`config.mk`:
```
export PLATFORM = asap7
export DESIGN_NAME = vc_output_arbiter
export DESIGN_NICKNAME = d
export VERILOG_FILES = /design/src/rtl/vc_output_arbiter.sv
export SDC_FILE = /design/constraint.sdc
export NUM_CORES = 1
export LEC_CHECK = 0
export BUFFER_PORTS_ARGS = -buffer_cell BUFx2_ASAP7_75t_R
export CORE_MARGIN = 0.75
export CORE_UTILIZATION = 53
export CORNER = TC
export CTS_CLUSTER_SIZE = 25
export DETAILED_ROUTE_END_ITERATION = 8
export GPL_TIMING_DRIVEN = 0
export PLACE_DENSITY_LB_ADDON = 0.1
export SYNTH_ARGS = -nofsm -noshare
export SYNTH_HDL_FRONTEND = slang
export SYNTH_SLANG_ARGS = --single-unit
```
`constraint.sdc`:
```
# times in ps, capacitances in fF
create_clock -name clk -period 420 [get_ports clk]
set_input_delay 84 -clock clk [delete_from_list [all_inputs] [get_ports clk]]
set_output_delay 84 -clock clk [all_outputs]
set_load 1 [all_outputs]
```
`src/rtl/vc_output_arbiter.sv`:
```
// vc_output_arbiter: per-output-port switch scheduler for the VC router.
// Round-robin over packet heads with a wormhole lock held until the tail,
// gated by per-VC downstream credit counters. The grant is combinational
// from registered state and request inputs; credit_ret only reaches the
// grant through the registered credit counters.
//
// state  | meaning
// S_IDLE | link free; arbitrate among eligible head flits from rr_ptr
// S_LOCKED | multi-flit packet from owner holds the link until its tail
module vc_output_arbiter #(
  parameter  int NUM_VC    = 4,
  parameter  int BUF_DEPTH = 4,
  localparam int IDXW      = $clog2(NUM_VC),
  localparam int CRW       = $clog2(BUF_DEPTH + 1)
) (
  input  logic              clk,
  input  logic              reset,
  input  logic [NUM_VC-1:0] req,
  input  logic [NUM_VC-1:0] head,
  input  logic [NUM_VC-1:0] tail,
  input  logic [NUM_VC-1:0] credit_ret,
  output logic [NUM_VC-1:0] grant,
  output logic              grant_valid,
  output logic [IDXW-1:0]   grant_idx,
  output logic              pipe_enable,
  output logic              locked,
  output logic              credit_err
);

  typedef enum logic {S_IDLE = 1'b0, S_LOCKED = 1'b1} state_t;

  state_t          state;
  logic [IDXW-1:0] owner;
  logic [IDXW-1:0] rr_ptr;
  logic [CRW-1:0]  credit [NUM_VC];

  logic [NUM_VC-1:0] eligible;
  logic [NUM_VC-1:0] grant_c;
  logic              win_any;
  logic [IDXW-1:0]   win_idx;

  function automatic logic [IDXW-1:0] next_idx(input logic [IDXW-1:0] idx);
    return IDXW'((int'(idx) + 1) % NUM_VC);
  endfunction

  // A VC may only be granted when it requests and has downstream space.
  always_comb begin
    eligible = '0;
    for (int i = 0; i < NUM_VC; i++) begin
      eligible[i] = req[i] && (credit[i] != '0);
    end
  end

  // Winner selection: rotating scan over heads when idle, owner-only when locked.
  always_comb begin
    logic [IDXW-1:0] cand;
    win_any = 1'b0;
    win_idx = '0;
    cand    = '0;
    if (state == S_IDLE) begin
      for (int k = 0; k < NUM_VC; k++) begin
        cand = IDXW'((int'(rr_ptr) + k) % NUM_VC);
        if (!win_any && eligible[cand] && head[cand]) begin
          win_any = 1'b1;
          win_idx = cand;
        end
      end
    end else if (eligible[owner]) begin
      win_any = 1'b1;
      win_idx = owner;
    end
    if (reset) begin
      win_any = 1'b0;
      win_idx = '0;
    end
  end

  // One-hot grant and derived status outputs, all quiet during reset.
  always_comb begin
    grant_c = '0;
    if (win_any) begin
      grant_c[win_idx] = 1'b1;
    end
    grant       = grant_c;
    grant_valid = win_any;
    grant_idx   = win_any ? win_idx : '0;
    pipe_enable = win_any;
    locked      = (state == S_LOCKED) && !reset;
  end

  // Lock / round-robin pointer FSM.
  always_ff @(posedge clk) begin
    if (reset) begin
      state  <= S_IDLE;
      owner  <= '0;
      rr_ptr <= '0;
    end else begin
      case (state)
        S_IDLE: begin
          if (win_any) begin
            if (tail[win_idx]) begin
              rr_ptr <= next_idx(win_idx);
            end else begin
              state <= S_LOCKED;
              owner <= win_idx;
            end
          end
        end
        S_LOCKED: begin
          if (win_any && tail[owner]) begin
            state  <= S_IDLE;
            rr_ptr <= next_idx(owner);
          end
        end
        default: state <= S_IDLE;
      endcase
    end
  end

  // Credit counters: grant consumes a slot, credit_ret frees one; both cancel.
  // A return into a full counter is a downstream protocol error and is sticky.
  always_ff @(posedge clk) begin
    if (reset) begin
      for (int i = 0; i < NUM_VC; i++) begin
        credit[i] <= CRW'(BUF_DEPTH);
      end
      credit_err <= 1'b0;
    end else begin
      for (int i = 0; i < NUM_VC; i++) begin
        if (grant_c[i] && !credit_ret[i]) begin
          credit[i] <= credit[i] - CRW'(1);
        end else if (credit_ret[i] && !grant_c[i]) begin
          if (credit[i] == CRW'(BUF_DEPTH)) begin
            credit_err <= 1'b1;
          end else begin
            credit[i] <= credit[i] + CRW'(1);
          end
        end
      end
    end
  end

endmodule

```
# ---- After elaboration in Yosys (flattened, before gate mapping)
# Memories as Yosys holds them, arrays and structs flattened.
# Cells that the tools add are included.
dict set report classes {
  addsub 13
  n_lt_le_gt_ge 7
  eq_ne 7
  muxes 105
  bitwise_logic 10
  n_reduce_logical 40
}
# operator n
set op_table {}
lappend op_table {{two-way mux 1 bit} 71}
lappend op_table {{two-way mux 3 bit} 8}
lappend op_table {{binary-select mux 1 bit (select 2 bit)} 11}
lappend op_table {{logical AND 1 bit} 22}
lappend op_table {{two-way mux 2 bit} 11}
lappend op_table {{< comparator 2 x 3 -> 1 bit (second input constant)} 6}
lappend op_table {{adder 3 x 1 -> 3 bit (second input constant)} 4}
lappend op_table {{== test 3 bit (second input constant)} 4}
lappend op_table {{logical NOT 1 bit} 12}
lappend op_table {{nonzero test 3 bit} 4}
lappend op_table {{subtractor 3 x 1 -> 3 bit (second input constant)} 4}
lappend op_table {{bitwise OR 1 bit} 8}
lappend op_table {{adder 2 x 1 -> 2 bit (second input constant)} 3}
lappend op_table {{AND reduction 3 bit} 2}
lappend op_table {{adder 2 bit (second input constant)} 2}
lappend op_table {{two-way mux 4 bit} 1}
lappend op_table {{inequality test 2 x 1 -> 1 bit (second input constant)} 2}
lappend op_table {{one-hot mux 2 bit (2 select lines)} 1}
lappend op_table {{demux 1 bit (select 2 bit)} 1}
lappend op_table {{greater-or-equal comparator 2 x 1 -> 1 bit (second input constant)} 1}
lappend op_table {{inequality test 2 bit (second input constant)} 1}
lappend op_table {{NOT 1 bit} 2}
lappend op_table {{one-hot mux 1 bit (2 select lines)} 1}
dict set report totals {
  regBits 6
  ram_bits 12
  input_bits 18
  output_inout_bits 10
  elab_cells 187
  mem_count 1
}
# memory words word_bits rd rd_ports_with_merged_regs write_ports line
set mem_list {}
lappend mem_list {credit 4 3 4 0 4 35} ;# logic [CRW-1:0] credit [NUM_VC];

# ---- Logic depth before layout (Yosys ltp)
# Gate-level depths: netlist of run 1.
dict set report depth {
  word_depth 41
  mapped_depth 15
  ltp_nobuf 13
}

# ---- Least setup slack after synthesis of run 1
# OpenSTA, ideal clock, no wires.
dict set report synth_timing {
  path_kind {register to register}
  start {mem credit[3][0] (netlist name)}
  end {mem credit[2][2] (netlist name)}
  setup_time_ps 6.3
  arrival_time_ps 458.9
  required_time_ps 413.7
  path_slack_ps -45.2
  stages_incl_launch_ff 15
  period_less_slack_ps 465.2
  path_cell_list {DFFHQNx1 -> NAND3x1 -> AND2x2 -> OA22x2 -> OA211x2 -> AO21x1 -> BUFx6f -> INVx5 -> AO32x1 -> OR2x2 -> FAx1 -> INVx1 -> OA211x2 -> OR3x1 -> AO32x1}
}
# element line
set synth_lines {}
lappend synth_lines {{from (decl)} 35}

==> results of run 1 <==
-- flip-flops by register name (all words and copies together), names as in the netlist --
| name | count |
|---|---|
| credit | 12 |
| credit_err | 1 |
| state | 1 |
| owner | 2 |
| rr_ptr | 2 |
-- per-layer routing --
layer | GRT usage, % | vias to the layer above | share of wire (%)
M1 | - | 1054 | -
M2 | 24.5 | 1416 | 40
M3 | 20.4 | 167 | 49
M4 | 1.89 | 28 | 7.7
M5 | 1.98 | 0 | 3.0
M6 | 0 | 0 | 0
M7 | 0 | - | 0
-- final cells by class --
| class | count | area (sq um) | area share (%) |
|---|---|---|---|
| Timing Repair Buffer | 59 | 5.23 | 14.0 |
| Clock buffer | 3 | 0.219 | 0.584 |
| Sequential cell | 18 | 5.37 | 14.3 |
| Buffer | 10 | 1.27 | 3.39 |
| Multi-Input combinational cell | 197 | 22.2 | 59.3 |
| Tap cell | 54 | 1.57 | 4.21 |
| Inverter | 32 | 1.56 | 4.17 |
-- stage by stage --
| stage | cell area, sq um | std cells | hold slack [ps] | util (%) |
|---|---|---|---|---|
| floorplan | 29.2 | 258 | 64.8 | - |
| global placement | 32.7 | 339 | 72.9 | 60.6 |
| detailed placement | 32.7 | 339 | 72.4 | 60.6 |
| CTS | 36.4 | 363 | 69.6 | 67.4 |
| global route | 37.4 | 373 | 70.4 | 69.4 |
| finish | 37.4 | 373 | 70.3 | 69.4 |
-- timing repair --
action,4_1_cts,5_1_grt
pin swaps,17,19
setup endpoints to repair,9,8
setup buffers,21,11
gates resized for setup,31,6
-- worst max-delay path, delay by kind of cell, from the launching register on --
| kind | cells | cell delay [ps] |
|---|---|---|
| AO/OA/AOI/OAI | 7 | 207 |
| AND/OR/NAND/NOR | 3 | 78 |
| buffers and inverters | 4 | 71 |
| flip-flops | 1 | 59 |
| adder cells (fa/ha/maj) | 1 | 29 |
-- power by group --
part	switching, mW	total (mW)	internal, mW
combinational	0.174	0.363	0.189
sequential	0.0229	0.110	0.0874
clock	0.0154	0.0228	0.00748
-- cells in the final DEF, fill, tap and decap left out, types with 2 or more instances in the layout --
cell	count
BUFx6f_ASAP7_75t_R	8
OA211x2_ASAP7_75t_R	8
AND4x1_ASAP7_75t_R	9
OR4x1_ASAP7_75t_R	6
OA21x2_ASAP7_75t_R	11
AO32x1_ASAP7_75t_R	7
INVx2_ASAP7_75t_R	3
OR5x1_ASAP7_75t_R	2
AND2x2_ASAP7_75t_R	16
NAND2x1_ASAP7_75t_R	21
NAND3x2_ASAP7_75t_R	4
OAI21x1_ASAP7_75t_R	7
AOI22x1_ASAP7_75t_R	2
AND3x4_ASAP7_75t_R	2
INVx1_ASAP7_75t_R	27
AOI21x1_ASAP7_75t_R	8
AO21x1_ASAP7_75t_R	18
OR3x1_ASAP7_75t_R	12
NOR2x1_ASAP7_75t_R	9
AO211x2_ASAP7_75t_R	3
AO221x1_ASAP7_75t_R	7
BUFx3_ASAP7_75t_R	35
OAI22x1_ASAP7_75t_R	2
AOI211x1_ASAP7_75t_R	4
INVx5_ASAP7_75t_R	2
AND2x4_ASAP7_75t_R	3
BUFx2_ASAP7_75t_R	27
NAND2x2_ASAP7_75t_R	2
AND3x1_ASAP7_75t_R	11
DFFHQNx2_ASAP7_75t_R	8
OA22x2_ASAP7_75t_R	4
OR2x2_ASAP7_75t_R	9
BUFx12f_ASAP7_75t_R	2
DFFHQNx1_ASAP7_75t_R	10
-- kinds of logic (layout without fill, tap and decap cells) --
group                    after synthesis  in the layout
XOR/XNOR                               1              1
AND/OR/NAND/NOR                      111            111
flip-flops                            18             18
AO/OA/AOI/OAI                         84             84
buffers and inverters                 43            104
adder cells (fa/ha/maj)                1              1
-- worst max-delay path by stage --
| stage | slack (ps) | cells past startpoint | start | to |
|---|---|---|---|---|
| floorplan | -45 | 14 | credit[3][0]$_DFFE_PP_ | credit[2][2]$_SDFFCE_PN1P_ |
| global placement | -90 | 13 | req[2] | credit[2][2]$_SDFFCE_PN1P_ |
| detailed placement | -88 | 13 | req[2] | credit[2][2]$_SDFFCE_PN1P_ |
| CTS | -29 | 11 | credit[2][2]$_SDFFCE_PN1P_ | grant[2] |
| global route | -40 | 14 | credit[2][0]$_SDFFCE_PN0P_ | credit[2][1]$_SDFFCE_PN0P_ |
| finish | -30 | 15 | credit[3][1]$_DFFE_PP_ | credit[2][2]$_SDFFCE_PN1P_ |
==> run summary, run 1 <==
The run finished, with violations left. The final reports fail on negative setup slack. The summed instance area of the synthesized netlist came out at 29.2 sq um. The kind of path behind the tightest hold check is flip-flop to flip-flop. The via count came out at 2665. Static timing analysis puts the maximum clock frequency at 2220 MHz. The H-tree depth is 1.

The port buffer count is 27. The number of global-route vias before repair came out at 2357. The root buffer cell chosen for the clock tree is BUFx2_ASAP7_75t_R.

The cell with the largest stage delay on the worst path is DFFHQNx1_ASAP7_75t_R. The detailed-route wire length per cell is 1.78 um. IR analysis of the VDD net gives a maximum drop of 0.00344 V. The post-synthesis share of cell area spent on and, or, nand and nor gates is 36.7%. A synthesized cell averages 0.113 sq um. STA classifies the critical path endpoint as a flip-flop. For the pin with the worst max-slew slack, the measured transition is 96.5 ps.

The power density normalized to cell area came out at 13300 nW/um^2. The number of routed nets with antenna violations is 0. The number of maximum-capacitance violations came out at 0. The share of the synthesized area in the top cell type is 18.0%.

After layout, the minimum clock period comes to 450 ps. The number of different library cells in the post-synthesis netlist is 39. The final routed DRC violation total is 0. Sorting the synthesized cells by area gives the leading types as DFFHQNx1_ASAP7_75t_R, NAND2x1_ASAP7_75t_R, AO21x1_ASAP7_75t_R.

The path with the worst hold slack has its endpoint at owner[1]$_SDFFE_PP0P_. Along the worst path, the maximum fanout reaches 7. The worst hold path begins at owner[1]$_SDFFE_PP0P_. The vias per cell came out at 7.14.

The clock latency at the later pin of the worst-skew pair is 45 ps. The horizontal extent of the die is 8.92 um. The placer congestion estimate is 0.595. The adder-cell area share of the yosys netlist came out at 0.700%. The share of synthesized registers carrying an async set or reset came out at 0%. After clock tree synthesis, the clock-pin slew on the worst setup and hold paths is 31 ps.

The net count reported at finish came out at 340. The ratio of cells with drive above 1 in the final layout is 48.6%. The routed length on M4 is 51 um. The maximum number of pins on one net before global-route repair came out at 11.

CTS saw 18 sinks. The M3 wire length came out at 324 um. Adding up every negative setup slack in the final design gives -184 ps. Detailed placement ended at an HPWL of 464 um. Buffers inserted to repair hold after CTS numbered 0. The worst path required time came out at 463 ps. The worst register-to-register path begins at credit[3][1]$_DFFE_PP_. The post-synthesis cell type with the largest combined area is DFFHQNx1_ASAP7_75t_R. The share of the Yosys chip area taken by registers is 18.0%. After synthesis, the largest family of logic cells by area is simple AND/OR/NAND/NOR gates. The number of antenna repair diodes came out at 0. In the finished design, the share of the clock period the worst path needs comes to 107%.

The number of buffers between clock root and the deepest sink came out at 2. The number of hold violations in the final report came out at 0. The maximum clock skew at final layout is 3.92 ps. The highest cell delay on the worst timing path is 59 ps.

The initial utilization of the core area, before any placement, comes to 54.1%. The synthesis-stage register bit count came out at 18. STA classifies the critical path startpoint as a flip-flop. The post-synth net total is 277.

Across all register-to-register paths, the minimum setup slack is -30 ps. The height of the die is 8.92 um. The final max-slew violation count is 0.

The worst slack after detailed placement is -87.6 ps. The final count of negative-setup-slack endpoints came out at 7. The layout filler cell count is 315. The floorplan has 27 rows. The reg-to-reg endpoint is credit[2][2]$_SDFFCE_PN1P_. In the post-synthesis netlist, the cell with the most instances is INVx1_ASAP7_75t_R. The post-route worst setup slack is -29.6 ps. The signal arrival time at the worst endpoint is 493 ps.

The reported leakage power is 36.5 nW. The compound-cell area share of the yosys netlist is 35.1%. The design draws 0.496 mW.

Summed over all layers, the global routing overflow is 0. For this design the top-level I/O count stands at 28. The global-route wire length before repair is 1030 um. Compared with the post-synthesis result, the final layout area differs by 28.4%. Sorting the synthesized cells by how often they occur yields INVx1_ASAP7_75t_R, NAND2x1_ASAP7_75t_R, AO21x1_ASAP7_75t_R. The first-iteration detailed-routing DRC count came out at 67. The total clock buffers created by CTS is 3. The M2 layer wirelength in the final routing came out at 266 um. The wire length reported by the detailed router is 663 um. The number of cells traversed by the worst hold path came out at 1. The clock tree from TritonCTS is built. The region available for standard cell placement spans 53.9 sq um. The critical path is of the flip-flop to flip-flop type.

The die area is 79.5 sq um. Setup repair after global routing could not meet its margin everywhere. The first-pass detailed-route iteration total came out at 4. The total number of yosys warnings is 1. Of the total synthesized cell area, the portion taken by XOR and XNOR cells is 0.550%. Traced cell by cell, the critical path runs through BUFx6f -> AND2x4 -> AO221x1 -> OA22x2 -> OA211x2 -> AO21x1 -> BUFx6f -> INVx5 -> AO32x1 -> OR2x2 -> FAx1 -> INVx1 -> OA211x2 -> OR3x1 -> AO32x1. The global routing usage summed across all routing layers is 10.1%. The depth of the most critical reg-to-reg path came out at 15. The most used flip-flop cell after synthesis is DFFHQNx1_ASAP7_75t_R. The synthesized instance count came out at 258. The worst slew margin relative to its limit came out at 69.8%.
(Power assumes the default switching activity.)
==> inputs of run 2 (changes only) <==
==> constraint.sdc (replaced) <==
# times in ps, capacitances in fF
create_clock -name clk -period 420 [get_ports clk]
set_input_delay 84 -clock clk [delete_from_list [all_inputs] [get_ports clk]]
set_output_delay 84 -clock clk [all_outputs]
set_load 10 [all_outputs]
==> run summary, run 2 (synthesized netlist as in run 1, its figures left out) <==
The number of flip-flops in the largest register came out at 12. The number of buffers between clock root and the deepest sink is 2. The residual overflow from global routing came out at 0.

The clock latency at the later pin of the worst-skew pair came out at 47 ps. The clock net in this run drives a total of 18 sinks. The type of the worst setup path is flip-flop to output pin. 28 I/O pins were placed. Setup slack on the worst reg-to-reg path comes out at -26 ps.

The reported leakage power came out at 37.4 nW. The power density normalized to cell area came out at 14200 nW/um^2. The reg-to-reg endpoint is credit[2][1]$_SDFFCE_PN0P_. The first global-routing pass estimated 1050 um of wire. The worst hold path belongs to the class input pin to flip-flop. The horizontal extent of the die is 8.92 um.

The final standard cell utilization of the core came out at 69.9%. Buffers inserted to repair hold after CTS numbered 0. The run finished, with violations left. The number of cells traversed by the worst hold path is 3. The worst setup path is captured at an output pin. The number of hold violations in the final report is 0. In this run, the number of DRC markers left after iteration 0 of detailed routing was 51. The H-tree depth is 1.

For this design the total switching power over the nets is 0.244 mW. Once the floorplan was initialized, standard cells occupied 54.1% of the core. After floorplanning, the core was sized to cover 53.9 sq um. The post-route worst setup slack came out at -34.7 ps.

Using the TritonRoute via totals, the vias-per-cell ratio works out to 7.19. The worst path required time came out at 336 ps. The depth of the most critical reg-to-reg path is 14. The share of power burned in the clock network came out at 5.3%. The actual slew at the worst max-slew pin is 91.7 ps. The number of routed nets with antenna violations is 0.

In the final layout, the registers with the most flip-flops are credit (12), owner (2), rr_ptr (2). The die area came out at 79.5 sq um. The instance count after placement with tap cells included came out at 339. The instance area after placement is 32.7 sq um. The final reports fail on negative setup slack. The worst IR drop on VDD is 0.00308 V. The ratio of cells with drive above 1 in the final layout came out at 46.9%. The half-perimeter wire length after detailed placement is 467 um. The worst slew margin relative to its limit came out at 71.3%. The fraction of power consumed by sequential logic came out at 20.2%. For the finished layout, the period the worst path requires is 455 ps. The via count came out at 2673. The startpoint identified for the worst hold timing path is credit_ret[2].

The proportion of power drawn by combinational gates is 74.5%. The signal arrival time at the worst endpoint is 371 ps. Setup repair after global routing could not meet its margin everywhere. The top fanout value on the critical path is 7. The most critical setup path has its startpoint at credit[0][2]$_SDFFCE_PN1P_. More flip-flops sit in one register than any other, and that register is credit. The maximum number of pins on one net before global-route repair is 11. The first-pass detailed-route iteration total came out at 4. The number of antenna repair diodes came out at 0. The filler-free cell count of the finished design is 372. The worst-case hold path end point is credit[2][0]$_SDFFCE_PN0P_. Max-cap violations in this run came to 0.

The height of the die is 8.92 um. The wire length reported by the detailed router came out at 653 um. TritonCTS built the clock tree. The final design instance area without fill came out at 37.7 sq um.

The placer congestion estimate came out at 0.611. The launch point of the worst reg-to-reg path is credit[2][0]$_SDFFCE_PN0P_. The number of standard-cell rows in the floorplan is 27. The port buffer count is 27.

The buffer type at the clock tree root is BUFx2_ASAP7_75t_R. The maximum clock skew at final layout is 4.42 ps. The clock-pin slew on the worst setup and hold paths came out at 35 ps.

Timing would allow up to 2200 MHz. The final max-slew violation count was 0. The total clock buffers created by CTS came out at 3. Across every metal layer, demand over resource in global routing totals 10.4%. STA classifies the critical path startpoint as a flip-flop. The post-route clock period utilization came out at 108%. The most frequent standard cell in the layout excluding fill and tap cells is BUFx3_ASAP7_75t_R. The final count of negative-setup-slack endpoints came out at 8. The detailed-route wire length per cell came out at 1.76 um. The number of global-route vias before repair is 2417. The cell internal power dissipation is 0.293 mW. In the routed design, unresolved DRC markers number 0. The relative area change from synthesis to final layout came out at 29.4%. Net switching is 45.4% of the power. The top cell types in the final layout, fill and taps aside, are BUFx3_ASAP7_75t_R, INVx1_ASAP7_75t_R, BUFx2_ASAP7_75t_R, NAND2x1_ASAP7_75t_R, AO21x1_ASAP7_75t_R. The net count reported at finish is 338.
-- run 2: final cells by class --
type | instances | area (sq um)
tap | 54 | 1.57
fill | 314 | 16.2
timing repair buffer | 56 | 5.44
inverter | 32 | 1.56
multi-input combinational | 197 | 22.2
buffer | 11 | 1.34
clock buffer | 4 | 0.335
sequential | 18 | 5.31
-- run 2: critical path: stages, from the launching register on --
cell and delay [ps]:
DFFHQNx1_ASAP7_75t_R 81, NAND3x2_ASAP7_75t_R 38, AND4x1_ASAP7_75t_R 37, AO211x2_ASAP7_75t_R 31
AOI211x1_ASAP7_75t_R 18, OR4x2_ASAP7_75t_R 54, OR2x6_ASAP7_75t_R 31, INVx5_ASAP7_75t_R 9
BUFx12f_ASAP7_75t_R 18
-- run 2: how the worst max path moves through the flow --
stage	endpoint	slack [ps]
after floorplan	credit[2][2]$_SDFFCE_PN1P_	-45
after global placement	credit[2][2]$_SDFFCE_PN1P_	-90
after detailed placement	credit[2][2]$_SDFFCE_PN1P_	-89
after CTS	grant[0]	-32
after global routing	grant[3]	-46
final	grant[0]	-35
-- run 2: what timing repair did --
item / in CTS / in global routing
resized for setup: 42 / 4
pin swaps: 12 / 6
setup buffers: 25 / 4
setup endpoints to repair: 10 / 10
-- run 2: per-layer routing --
| metal | share of wire [%] | wire length (um) | track usage, % |
|---|---|---|---|
| M2 | 38 | 251 | 24.3 |
| M6 | 0 | 0 | 0 |
| M4 | 9.6 | 63 | 2.36 |
| M7 | 0 | 0 | 0 |
| M3 | 49 | 318 | 21.0 |
| M5 | 3.1 | 20 | 2.37 |
-- run 2: stage by stage --
step | power, mW | hold WS [ps] | TNS, ps | worst slack, ps
2_1_floorplan | 0.375 | 64.8 | -84.6 | -45.2
3_3_place_gp | 0.414 | 73.1 | -289 | -90.3
3_5_place_dp | 0.414 | 72.8 | -278 | -88.9
4_1_cts | 0.523 | 68.2 | -209 | -32.3
5_1_grt | 0.556 | 68.8 | -338 | -45.9
6_report | 0.537 | 69.6 | -224 | -34.7
-- run 2: power by group through the flow --
| stage | combinational [mW] | clock [mW] | sequential, mW |
|---|---|---|---|
| floorplan | 0.268 | 0 | 0.107 |
| global placement | 0.303 | 0 | 0.110 |
| detailed placement | 0.304 | 0 | 0.111 |
| CTS | 0.386 | 0.0294 | 0.108 |
| global route | 0.415 | 0.0312 | 0.110 |
| finish | 0.400 | 0.0287 | 0.108 |
